File: config.mk
export PLATFORM = asap7
export DESIGN_NAME = hazard_controller
export DESIGN_NICKNAME = d
export VERILOG_FILES = /design/src/rtl/cpu_ctrl_pkg.sv /design/src/rtl/wait_timer.sv /design/src/rtl/hazard_controller.sv
export SDC_FILE = /design/constraint.sdc
export NUM_CORES = 1
export LEC_CHECK = 0
export ABC_CLOCK_PERIOD_IN_PS = 543
export BUFFER_PORTS_ARGS = -buffer_cell BUFx2_ASAP7_75t_R
export CORE_MARGIN = 1.5
export CORE_UTILIZATION = 40
export CORNER = WC
export CTS_CLUSTER_DIAMETER = 25
export DETAILED_ROUTE_END_ITERATION = 10
export GPL_TIMING_DRIVEN = 0
export PLACE_DENSITY_LB_ADDON = 0.15
export SLEW_MARGIN = 20
export SYNTH_ARGS = -nofsm -noshare
export SYNTH_HDL_FRONTEND = slang
export SYNTH_SLANG_ARGS = --single-unit
File: constraint.sdc
# times in ps, capacitances in fF
create_clock -name clock -period 543 [get_ports clock]
set_input_delay 81.45 -clock clock [delete_from_list [all_inputs] [get_ports clock]]
set_output_delay 81.45 -clock clock [all_outputs]
set_load 3 [all_outputs]
File: src/rtl/cpu_ctrl_pkg.sv
// Shared pipeline-control definitions: hazard FSM state encoding and default sizing.
package cpu_ctrl_pkg;

  localparam int unsigned DEF_REG_ADDR_W = 5;
  localparam int unsigned DEF_MAX_WAIT   = 255;
  localparam int unsigned WAIT_CNT_W     = 16;
  localparam int unsigned PERF_CNT_W     = 32;

  typedef enum logic [1:0] {
    RUN    = 2'd0,
    ISTALL = 2'd1,
    DSTALL = 2'd2,
    FAULT  = 2'd3
  } hz_state_e;

  function automatic logic is_wait(input hz_state_e s);
    return (s == ISTALL) || (s == DSTALL);
  endfunction

endpackage

File: src/rtl/wait_timer.sv
// Consecutive memory-wait counter; flags the cycle on which one more wait would exceed MAX_WAIT.
module wait_timer
  import cpu_ctrl_pkg::*;
#(
  parameter int unsigned MAX_WAIT = DEF_MAX_WAIT
) (
  input  logic clock,
  input  logic reset,
  input  logic waiting,
  output logic expired
);

  localparam logic [WAIT_CNT_W-1:0] LAST_CNT = WAIT_CNT_W'(MAX_WAIT - 1);

  logic [WAIT_CNT_W-1:0] wait_cnt;

  assign expired = waiting && (wait_cnt == LAST_CNT);

  // Expiry diverts the FSM to FAULT, so the count is not advanced past the limit.
  always_ff @(posedge clock) begin
    if (reset) begin
      wait_cnt <= '0;
    end else if (waiting && !expired) begin
      wait_cnt <= wait_cnt + WAIT_CNT_W'(1);
    end else begin
      wait_cnt <= '0;
    end
  end

endmodule

File: src/rtl/hazard_controller.sv
// Pipeline hazard controller: load-use bubbles, fetch/data memory stalls, branch flush, wait timeout.
// Optional stall_cycles performance counter enabled by macro HAZARD_PERF_COUNT_EN.
module hazard_controller
  import cpu_ctrl_pkg::*;
#(
  parameter int unsigned REG_ADDR_W = DEF_REG_ADDR_W,
  parameter int unsigned MAX_WAIT   = DEF_MAX_WAIT
) (
  input  logic                  clock,
  input  logic                  reset,
  input  logic                  ID_EX_MemRead,
  input  logic [REG_ADDR_W-1:0] ID_EX_Rt,
  input  logic [REG_ADDR_W-1:0] IF_ID_Rs,
  input  logic [REG_ADDR_W-1:0] IF_ID_Rt,
  input  logic                  branch_taken,
  input  logic                  imem_ready,
  input  logic                  dmem_busy,
  output logic                  PC_Write,
  output logic                  IF_ID_Write,
  output logic                  IF_ID_Flush,
  output logic                  ID_EX_Bubble,
  output logic                  Pipe_Hold,
`ifdef HAZARD_PERF_COUNT_EN
  output logic [PERF_CNT_W-1:0] stall_cycles,
`endif
  output logic                  fault
);

  hz_state_e state;
  hz_state_e state_next;
  hz_state_e rule_next;
  logic      load_use;
  logic      branch_accept;
  logic      flush_pending;
  logic      wait_expired;

  assign load_use = ID_EX_MemRead && (ID_EX_Rt != '0) &&
                    ((ID_EX_Rt == IF_ID_Rs) || (ID_EX_Rt == IF_ID_Rt));

  // A branch seen during a load-use or data stall is re-presented by ID later.
  assign branch_accept = branch_taken && !dmem_busy && !load_use;

  wait_timer #(.MAX_WAIT(MAX_WAIT)) u_wait_timer (
    .clock   (clock),
    .reset   (reset),
    .waiting ((state != FAULT) && is_wait(rule_next)),
    .expired (wait_expired)
  );

  always_ff @(posedge clock) begin
    if (reset) begin
      state <= RUN;
    end else begin
      state <= state_next;
    end
  end

  always_comb begin
    rule_next  = RUN;
    state_next = state;
    if (dmem_busy) begin
      rule_next = DSTALL;
    end else if (load_use) begin
      rule_next = RUN;
    end else if (!imem_ready) begin
      rule_next = ISTALL;
    end
    if (state == FAULT) begin
      state_next = FAULT;
    end else if (wait_expired) begin
      state_next = FAULT;
    end else begin
      state_next = rule_next;
    end
  end

  always_comb begin
    PC_Write     = 1'b0;
    IF_ID_Write  = 1'b0;
    IF_ID_Flush  = 1'b0;
    ID_EX_Bubble = 1'b0;
    Pipe_Hold    = 1'b0;
    fault        = 1'b0;
    if (!reset) begin
      if (state == FAULT) begin
        ID_EX_Bubble = 1'b1;
        Pipe_Hold    = 1'b1;
        fault        = 1'b1;
      end else if (dmem_busy) begin
        Pipe_Hold = 1'b1;
      end else if (load_use || !imem_ready) begin
        ID_EX_Bubble = 1'b1;
      end else begin
        PC_Write    = 1'b1;
        IF_ID_Write = 1'b1;
        IF_ID_Flush = branch_accept || flush_pending;
      end
    end
  end

  // Remembers a taken branch until the wrong-path fetch actually lands in IF/ID.
  always_ff @(posedge clock) begin
    if (reset) begin
      flush_pending <= 1'b0;
    end else if (IF_ID_Write) begin
      flush_pending <= 1'b0;
    end else if (branch_accept) begin
      flush_pending <= 1'b1;
    end
  end

`ifdef HAZARD_PERF_COUNT_EN
  logic [PERF_CNT_W-1:0] stall_cnt;

  always_ff @(posedge clock) begin
    if (reset) begin
      stall_cnt <= '0;
    end else if (!PC_Write && (state != FAULT) && (stall_cnt != '1)) begin
      stall_cnt <= stall_cnt + PERF_CNT_W'(1);
    end
  end

  assign stall_cycles = reset ? '0 : stall_cnt;
`endif

endmodule

==> run_results.csv, run 1 <==
group,metric,value,unit
final_layout,insertedDiodeCount,0,
clock_network,clock_tree.buffer_depth,2,
clock_network,cts-root-buf,"BUFx2",
timing,clock_skew,5.78,ps
timing,final_hold_viol_count,0,
power_and_ir_drop,report.power.total,68.6,uW
timing,min_period,496,ps
run_status,outcome,"completed",
critical_path,crit_path_start_kind,"input port",
logic_synthesis,syn_area,16.0,um2
critical_path,critical_path_arrival,414,ps
floorplanning,die_w,9.33,um
logic_synthesis,synth_fp_nets,138,
power_and_ir_drop,power.density_cell_area,3500,nW/um2
timing,worst_slew_margin_rel,0.717,
clock_network,cts.repair_timing.setup_buffer_count,0,
final_layout,num-nets-final,169,
route,drt-pass1-iter-count,2,
clock_network,clock_sinks,19,
run,drv_cap,0,
clock_network,cts.clk_slew.worst_paths,50,ps
logic_synthesis,yosys_register_bits,19,
final_layout,layout_common_cells,"BUFx2, DFFHQNx1, XOR2x2",
final_layout,area_delta_synth_final,22.5,%
placement,hpwlAfterDp,237,um
route,wl_m2,110,um
route,drt_wl_total,281,um
floorplanning,std_cell_rows,22,
route,vias,1114,
power_and_ir_drop,static-leakage-power,0.238,uW
placement,io_buffers,26,
clock_network,h-tree-depth,1,
route,m3_wirelength,126,um
clock_network,post_cts_hold_buffer_count,0,
logic_synthesis,synthesis.area_per_instance,0.137,um2
route,detail_route.drc_violations,0,
power_and_ir_drop,peakVddDrop,956,uV
logic_synthesis,synth_seq_area_share,0.346,
global_route,grt_start_max_net_pins,12,
route,drt_iter0_markers,33,
critical_path,cp_max_fo,6,
floorplanning,fp.coreArea,37.2,um2
timing,rsz0062_at_grt,"false",
floorplanning,die_h,9.33,um
worst_hold_path,timing.hold.worst.class,"in -> reg",
floorplanning,initial_core_util,0.430,
critical_path,timing.setup.critical_path_class,"in -> out",
clock_network,tritoncts.num_buffers,3,
route,m4RoutedLength,30,um
clock_network,worstSkewPairLatency,67,ps
timing,drv_slew,0,
global_route,vias_in_the_first_global_route,1161,
timing,final_min_period_over_clock_period,0.913,
clock_network,tritoncts_clock_tree,"built",
global_route,globalRoute.totalOverflow,0,
final_layout,layout_commonest_cell,"BUFx2",
floorplanning,die-area,87.0,um2
route,ant_nets,0,
clock_network,cts.repair.resized,0,
route,routed_wire_length_per_instance,1.47,um
timing,worst-slew-pin-transition,90.4,ps
timing,clock.fmax,2020,MHz
floorplanning,boundaryPins,27,
final_layout,drive_gt1_frac,0.490,
timing,totalNegativeSetupSlack,0,ps
logic_synthesis,yosys_warnings,1,
critical_path,critical_path_required,462,ps
critical_path,cp-end-kind,"primary output",
logic_synthesis,post_synth_num_cell_types,27,
global_route,global_route_wire_length_before_repair,486,um
timing,setup_viol,0,
logic_synthesis,syn_inst,117,
global_route,grt.total_usage,0.0425,
route,detail_route.vias_per_cell,5.83,
placement,gp_congestion,0.498,
==> worst max-delay path, cell delays in order <==
cell and delay (ps):
BUFx2 30, OR5x2 88, NAND2x1 23, AO21x1 54, AND4x1 66, OA21x2 37
BUFx2 34
==> per-layer routing <==
metal,track usage,part of all wire,vias up
M1,-,-,469
M6,0,0,0
M3,0.0781,0.45,47
M2,0.0835,0.39,584
M4,0.0298,0.11,14
M5,0.0183,0.046,0
M7,0,0,-
==> metrics by stage <==
| stage | instances | area [um2] | worst slack (ps) | hold slack, ps | utilization |
|---|---|---|---|---|---|
| 5_1_grt | 191 | 19.6 | 35.0 | 25.0 | 0.527 |
| 2_1_floorplan | 117 | 16.0 | 94.2 | 72.8 | - |
| 4_1_cts | 191 | 19.6 | 46.1 | 26.9 | 0.527 |
| 3_5_place_dp | 187 | 19.2 | 46.7 | 87.3 | 0.516 |
| 3_3_place_gp | 187 | 19.2 | 48.4 | 87.7 | 0.516 |
| 6_report | 191 | 19.6 | 47.1 | 27.9 | 0.527 |
==> worst paths after layout <==
check                           cells past startpoint                startpoint  slack [ps]                         to
worst max-delay path                                7               ID_EX_Rt[3]          47                IF_ID_Flush
worst min-delay path                                2                     reset          28                   state[0]
worst max register to register                      7  u_wait_timer.wait_cnt[0]          81  u_wait_timer.wait_cnt[11]
worst min register to register                      1             flush_pending          87              flush_pending
==> report_power, final <==
| part | switching [uW] | internal (uW) |
|---|---|---|
| Clock | 9.93 | 10.5 |
| Combinational | 4.98 | 7.52 |
| Sequential | 1.44 | 34.0 |
==> synth_stat cells (all sizes together) <==
library cell / count / area [um2]
OR5: 4 / 0.510
NAND3: 2 / 0.321
NOR2: 2 / 0.175
AND2: 8 / 0.700
AND3: 12 / 1.05
AOI21: 3 / 0.350
DFFHQN: 19 / 5.54
OA21: 2 / 0.204
AND4: 2 / 0.204
OA211: 3 / 0.350
AO211: 1 / 0.233
INV: 5 / 0.219
BUF: 4 / 0.423
AOI211: 1 / 0.175
OR4: 5 / 0.539
NAND2: 12 / 1.05
AO21: 4 / 0.350
OR2: 5 / 0.467
XOR2: 14 / 2.25
OAI21: 4 / 0.467
OR3: 5 / 0.437
==> sequential cells by signal, summed over array words and instances (netlist names) <==
| name | cells |
|---|---|
| u_wait_timer.wait_cnt | 16 |
| state | 2 |
| flush_pending | 1 |
==> cells by family after synthesis <==
family          share of synthesized area
flops                               0.346
simple gates                        0.341
xor+xnor                            0.140
compound gates                      0.133
buf+inv                            0.0401
==> layout make-up <==
type                       count  area [um2]
inverter                       5       0.219
fill                         204        17.6
tap                           44        1.28
multi-input combinational     89        9.83
buffer                         4       0.423
timing repair buffer          26        1.90
clock buffer                   4       0.423
sequential                    19        5.54
No activity file was read; power rests on OpenSTA's default activity.
==> run 2: changes to the inputs <==
--- a/config.mk
+++ b/config.mk
@@ -5,6 +5,7 @@
 export SDC_FILE = /design/constraint.sdc
 export NUM_CORES = 1
 export LEC_CHECK = 0
+export ABC_AREA = 1
 export ABC_CLOCK_PERIOD_IN_PS = 543
 export BUFFER_PORTS_ARGS = -buffer_cell BUFx2_ASAP7_75t_R
 export CORE_MARGIN = 1.5
==> run_results.csv, run 2 <==
group,metric,value,unit
run_status,outcome,"completed",
timing,drv_slew,0,
final_layout,drive_gt1_frac,0.448,
floorplanning,die-area,107,um2
timing,clock_skew,6.00,ps
power_and_ir_drop,clkPwrFrac,0.239,
placement,io_buffers,26,
final_layout,layout.cell_area.non_filler,25.2,um2
power_and_ir_drop,internal_power,46.7,uW
logic_synthesis,yosys_warnings,1,
timing,worst-slew-pin-transition,91.5,ps
final_layout,insertedDiodeCount,0,
floorplanning,std_cell_rows,26,
critical_path,cp-end-kind,"primary output",
critical_path,cp_max_fo,4,
logic_synthesis,synth_fp_nets,165,
logic_synthesis,synth.most_common_cell,"DFFHQNx1",
logic_synthesis,synth_area_leaders,"DFFHQNx1, NOR3x2, XOR2x2",
clock_network,cts.clk_slew.worst_paths,51,ps
clock_network,tritoncts.num_buffers,3,
logic_synthesis,syn_area,21.5,um2
logic_synthesis,yosys.area.top_type_share,0.258,
clock_network,tritoncts_clock_tree,"built",
timing,hold_slack,53.6,ps
logic_synthesis,synth_seq_area_share,0.258,
final_layout,area_delta_synth_final,17.3,%
route,drt_iter0_markers,10,
route,drt-pass1-iter-count,3,
global_route,global_route_wire_length_before_repair,558,um
route,ant_nets,0,
logic_synthesis,synthesis.area_per_instance,0.149,um2
final_layout,regMostFlops,"u_wait_timer.wait_cnt",
critical_path,crit_path_start_kind,"input port",
clock_network,clock_tree.buffer_depth,2,
worst_hold_path,hold_path.startpoint,"reset",
floorplanning,die_w,10.3,um
power_and_ir_drop,static-leakage-power,0.284,uW
run,drv_cap,0,
global_route,grt.total_usage,0.0399,
worst_hold_path,holdPathEnd,"state[1]",
route,drt_wl_total,320,um
logic_synthesis,synth-async-reset-ratio,0,
critical_path,timing.rr.start,"u_wait_timer.wait_cnt[9]",
logic_synthesis,yosys.area.top_type,"DFFHQNx1",
logic_synthesis,syn_inst,144,
logic_synthesis,post_synth_num_cell_types,24,
global_route,grt_start_max_net_pins,11,
power_and_ir_drop,power.switching,19.7,uW
timing,worst_slew_margin_rel,0.714,
power_and_ir_drop,power.share.sequential,0.503,
power_and_ir_drop,peakVddDrop,592,uV
timing,totalNegativeSetupSlack,0,ps
final_layout,largestRegisters,"u_wait_timer.wait_cnt (16), state (2), flush_pending (1)",
placement,placement.cell_area,24.9,um2
power_and_ir_drop,report.power.total,66.6,uW
critical_path,timing.setup.critical_path_class,"in -> out",
route,routed_wire_length_per_instance,1.42,um
power_and_ir_drop,sw_ratio,0.295,
floorplanning,initial_core_util,0.419,
clock_network,cts.repair.resized,0,
logic_synthesis,most_frequent_cells_after_synthesis,"DFFHQNx1, NOR2x1, INVx1, XOR2x2, NOR3x2",
logic_synthesis,yosys_register_bits,19,
floorplanning,fp.coreArea,51.2,um2
floorplanning,die_h,10.3,um
logic_synthesis,yosys_most_used_dff,"DFFHQNx1",
floorplanning,boundaryPins,27,
placement,hpwlAfterDp,271,um
clock_network,clock_sinks,19,
timing,clock.fmax,2010,MHz
route,vias,1192,
route,detail_route.drc_violations,0,
clock_network,cts-root-buf,"BUFx2",
timing,final_min_period_over_clock_period,0.915,
placement,gp_congestion,0.534,
critical_path,rr_endpoint,"u_wait_timer.wait_cnt[13]",
route,m3_wirelength,156,um
timing,setup_viol,0,
final_layout,num-nets-final,196,
power_and_ir_drop,power.density_cell_area,2650,nW/um2
clock_network,h-tree-depth,1,
clock_network,post_cts_hold_buffer_count,0,
route,wl_m2,122,um
clock_network,worstSkewPairLatency,68,ps
critical_path,reg2regPathDepth,6,
final_layout,layout_common_cells,"BUFx2, DFFHQNx1, NOR2x1",
power_and_ir_drop,comb_power_share,0.258,
global_route,globalRoute.totalOverflow,0,
worst_hold_path,timing.hold.worst.class,"in -> reg",
route,detail_route.vias_per_cell,5.27,
critical_path,reg2reg_setup_slack,128,ps
final_layout,layout_commonest_cell,"BUFx2",
worst_hold_path,hold-path-cell-count,3,
timing,min_period,497,ps
global_route,vias_in_the_first_global_route,1274,
timing,rsz0062_at_grt,"false",
timing,final_hold_viol_count,0,
final_layout,largest_register_ffs,16,
critical_path,critical_path_required,462,ps
critical_path,critical_path_arrival,415,ps
route,m4RoutedLength,38,um
clock_network,cts.repair_timing.setup_buffer_count,0,
-- run 2: cell types whose count changed in the layout (fill, tap and decap cells not counted), moves of 3 or more --
| cell | delta |
|---|---|
| AND3x1 | -8 |
| OA211x2 | -3 |
| AND2x2 | -3 |
| OR3x1 | -3 |
| BUFx12f | +3 |
| NOR3x1 | +8 |
| NAND2x1 | -4 |
| OR5x2 | -3 |
| NAND2x2 | +3 |
| INVx1 | +11 |
| NOR2x1 | +15 |
| XNOR2x2 | +6 |
| NOR3x2 | +10 |
-- run 2: critical path: stages --
cell and delay (ps):
BUFx2 29, XOR2x2 51, NOR2x1 17, NAND3x1 32, NAND2x2 25, NAND2x1 32, AND3x1 44, BUFx2 36
AND2x2 32, BUFx2 34
-- run 2: worst max-delay path by stage --
| stage | from | end | slack (ps) |
|---|---|---|---|
| CTS | ID_EX_Rt[2] | IF_ID_Flush | 44 |
| finish | ID_EX_Rt[0] | IF_ID_Flush | 46 |
| detailed placement | ID_EX_Rt[2] | IF_ID_Flush | 45 |
| floorplan | IF_ID_Rs[0] | IF_ID_Flush | 109 |
| global route | ID_EX_Rt[0] | IF_ID_Flush | 34 |
| global placement | ID_EX_Rt[0] | IF_ID_Flush | 50 |
-- run 2: cells by family (layout without fill, tap and decap cells) --
group,count (synthesis),after routing,share of synthesized area
flops,19,19,0.258
buf+inv,21,51,0.0761
compound gates,14,14,0.0700
xor+xnor,22,22,0.166
simple gates,68,68,0.430
-- run 2: through the flow --
step | utilization | worst slack (ps) | cells
global placement | 0.486 | 50.4 | 222
CTS | 0.492 | 44.1 | 226
global route | 0.492 | 33.8 | 226
detailed placement | 0.486 | 44.9 | 222
floorplan | - | 109 | 144
finish | 0.492 | 46.4 | 226
-- run 2: layout make-up --
| class | instances | area [um2] |
|---|---|---|
| Clock buffer | 4 | 0.292 |
| Sequential cell | 19 | 5.54 |
| Tap cell | 52 | 1.52 |
| Timing Repair Buffer | 26 | 1.90 |
| Fill cell | 266 | 26.0 |
| Multi-Input combinational cell | 104 | 14.3 |
| Inverter | 16 | 0.700 |
| Buffer | 5 | 0.933 |
-- run 2: power groups by stage --
stage | Combinational [uW] | Sequential [uW] | Clock (uW)
floorplan | 13.4 | 34.9 | 0
global placement | 17.2 | 34.9 | 0
detailed placement | 17.4 | 35.0 | 0
CTS | 17.4 | 33.5 | 16.4
global route | 18.0 | 33.6 | 17.2
finish | 17.2 | 33.5 | 15.9
-- run 2: layer usage --
| metal | share of wire | track usage | vias up |
|---|---|---|---|
| M4 | 0.12 | 0.0290 | 8 |
| M6 | 0 | 0 | 0 |
| M3 | 0.49 | 0.0816 | 48 |
| M7 | 0 | 0 | - |
| M2 | 0.38 | 0.0749 | 628 |
| M5 | 0.0094 | 0.00808 | 0 |
| M1 | - | - | 508 |
==> run 3: changes to the inputs <==
--- a/config.mk
+++ b/config.mk
@@ -9,12 +9,12 @@
 export ABC_CLOCK_PERIOD_IN_PS = 543
 export BUFFER_PORTS_ARGS = -buffer_cell BUFx2_ASAP7_75t_R
 export CORE_MARGIN = 1.5
-export CORE_UTILIZATION = 40
+export CORE_UTILIZATION = 57
 export CORNER = WC
 export CTS_CLUSTER_DIAMETER = 25
 export DETAILED_ROUTE_END_ITERATION = 10
 export GPL_TIMING_DRIVEN = 0
-export PLACE_DENSITY_LB_ADDON = 0.15
+export PLACE_DENSITY = 0.88
 export SLEW_MARGIN = 20
 export SYNTH_ARGS = -nofsm -noshare
 export SYNTH_HDL_FRONTEND = slang
==> run_results.csv, run 3 (synthesis results as in run 2) <==
group,metric,value,unit
run_status,outcome,"completed",
critical_path,critical_path_arrival,414,ps
clock_network,tritoncts.num_buffers,3,
floorplanning,die_w,9.14,um
global_route,global_route_wire_length_before_repair,556,um
floorplanning,std_cell_rows,22,
floorplanning,boundaryPins,27,
route,drt_iter0_markers,20,
clock_network,tritoncts_clock_tree,"built",
critical_path,timing.setup.critical_path_class,"in -> out",
critical_path,reg2reg_setup_slack,125,ps
placement,io_buffers,26,
clock_network,cts.clk_slew.worst_paths,49,ps
power_and_ir_drop,power.share.sequential,0.505,
floorplanning,fp.coreArea,36.2,um2
clock_network,cts.repair.resized,0,
route,drt-pass1-iter-count,3,
critical_path,cp-startpoint,"ID_EX_Rt[0]",
clock_network,clock_sinks,19,
timing,totalNegativeSetupSlack,0,ps
global_route,global_route.peak_usage_layer,"M3",
critical_path,cp-end-kind,"primary output",
timing,worst_slew_margin_rel,0.717,
route,detail_route.vias_per_cell,5.70,
timing,final_min_period_over_clock_period,0.912,
final_layout,area_delta_synth_final,16.2,%
timing,setup_viol,0,
final_layout,n_fill_cell,160,
placement,placement.cell_area,24.6,um2
timing,final_hold_viol_count,0,
critical_path,critical_path_required,462,ps
floorplanning,initial_core_util,0.592,
route,ant_nets,0,
final_layout,largestRegisters,"u_wait_timer.wait_cnt (16), state (2), flush_pending (1)",
timing,drv_slew,0,
critical_path,crit_path_start_kind,"input port",
clock_network,cts.repair_timing.setup_buffer_count,0,
worst_hold_path,timing.hold.worst.class,"in -> reg",
final_layout,layout_common_cells,"BUFx2, DFFHQNx1, NOR2x1",
route,routed_wire_length_per_instance,1.45,um
timing,clock_skew,5.63,ps
floorplanning,die-area,83.5,um2
final_layout,insertedDiodeCount,0,
placement,pre_cts_ws,49.2,ps
final_layout,num-nets-final,196,
clock_network,h-tree-depth,1,
final_layout,final_cells,218,
final_layout,regMostFlops,"u_wait_timer.wait_cnt",
critical_path,reg2regPathDepth,8,
placement,hpwlAfterDp,280,um
power_and_ir_drop,comb_power_share,0.260,
clock_network,post_cts_hold_buffer_count,0,
global_route,grt.total_usage,0.0493,
timing,clock.fmax,2020,MHz
clock_network,worstSkewPairLatency,68,ps
final_layout,layout.cell_area.non_filler,24.9,um2
floorplanning,die_h,9.14,um
timing,min_period,495,ps
critical_path,critical_path.endpoint,"IF_ID_Flush",
global_route,grt.m2_usage,0.0857,
critical_path,rr_endpoint,"u_wait_timer.wait_cnt[13]",
clock_network,clock_tree.buffer_depth,2,
critical_path,cp_max_fo,4,
power_and_ir_drop,static-leakage-power,0.284,uW
critical_path,timing.rr.start,"u_wait_timer.wait_cnt[0]",
global_route,grt_start_max_net_pins,11,
timing,rsz0062_at_grt,"false",
placement,gp_congestion,0.526,
power_and_ir_drop,sw_ratio,0.293,
final_layout,layout_commonest_cell,"BUFx2",
route,detail_route.drc_violations,0,
global_route,vias_in_the_first_global_route,1322,
power_and_ir_drop,clkPwrFrac,0.235,
route,drt_wl_total,317,um
power_and_ir_drop,internal_power,46.7,uW
global_route,globalRoute.totalOverflow,0,
final_layout,largest_register_ffs,16,
power_and_ir_drop,power.switching,19.4,uW
power_and_ir_drop,peakVddDrop,1050,uV
placement,dp.cells,214,
final_layout,drive_gt1_frac,0.448,
route,vias,1242,
global_route,m3_routing_resource_usage_after_global_routing,0.102,
global_route,grtUsagem4,0.0352,
power_and_ir_drop,power.density_cell_area,2660,nW/um2
timing,final_critical_path_setup_slack,47.8,ps
clock_network,cts-root-buf,"BUFx2",
timing,worst-slew-pin-transition,90.6,ps
run,drv_cap,0,
[run 3: worst max-delay path: stages]
cell,delay (ps)
BUFx2,30
XOR2x2,51
NOR2x1,18
NAND3x1,33
NAND2x2,24
NAND2x1,31
AND3x1,43
BUFx2,35
AND2x2,32
BUFx2,34
[run 3: worst min path at each step]
stage,to,start,depth (start not counted)
after global routing,state[1],reset,3
after floorplan,state[1],reset,2
after detailed placement,flush_pending,flush_pending,3
after CTS,state[1],reset,3
final,state[1],reset,3
after global placement,flush_pending,flush_pending,3
[run 3: cell type report]
type                       instances  area, um2  share of cell area
timing repair buffer              26       1.90              0.0760
buffer                             5      0.933              0.0374
sequential                        19       5.54               0.222
clock buffer                       4      0.292              0.0117
multi-input combinational        104       14.3               0.573
tap                               44       1.28              0.0515
inverter                          16      0.700              0.0281
[run 3: stage by stage]
step                utilization  hold WS [ps]  total power, uW
global placement          0.680           105             52.0
detailed placement        0.680           109             52.3
global route              0.688          53.2             68.3
floorplan                     -          99.8             48.3
CTS                       0.688          53.1             66.9
finish                    0.688          54.2             66.4
[run 3: metal layers]
layer  vias up  wire, um
M6           0         0
M3          62       160
M4          13        38
M1         507         -
M2         660       105
M7           -         0
M5           0        13
[run 3: power groups by stage]
stage	clock (uW)	sequential (uW)	combinational, uW
2_1_floorplan	0	34.9	13.4
3_3_place_gp	0	34.9	17.1
3_5_place_dp	0	35.0	17.4
4_1_cts	16.0	33.5	17.4
5_1_grt	16.8	33.6	18.0
6_report	15.6	33.5	17.3
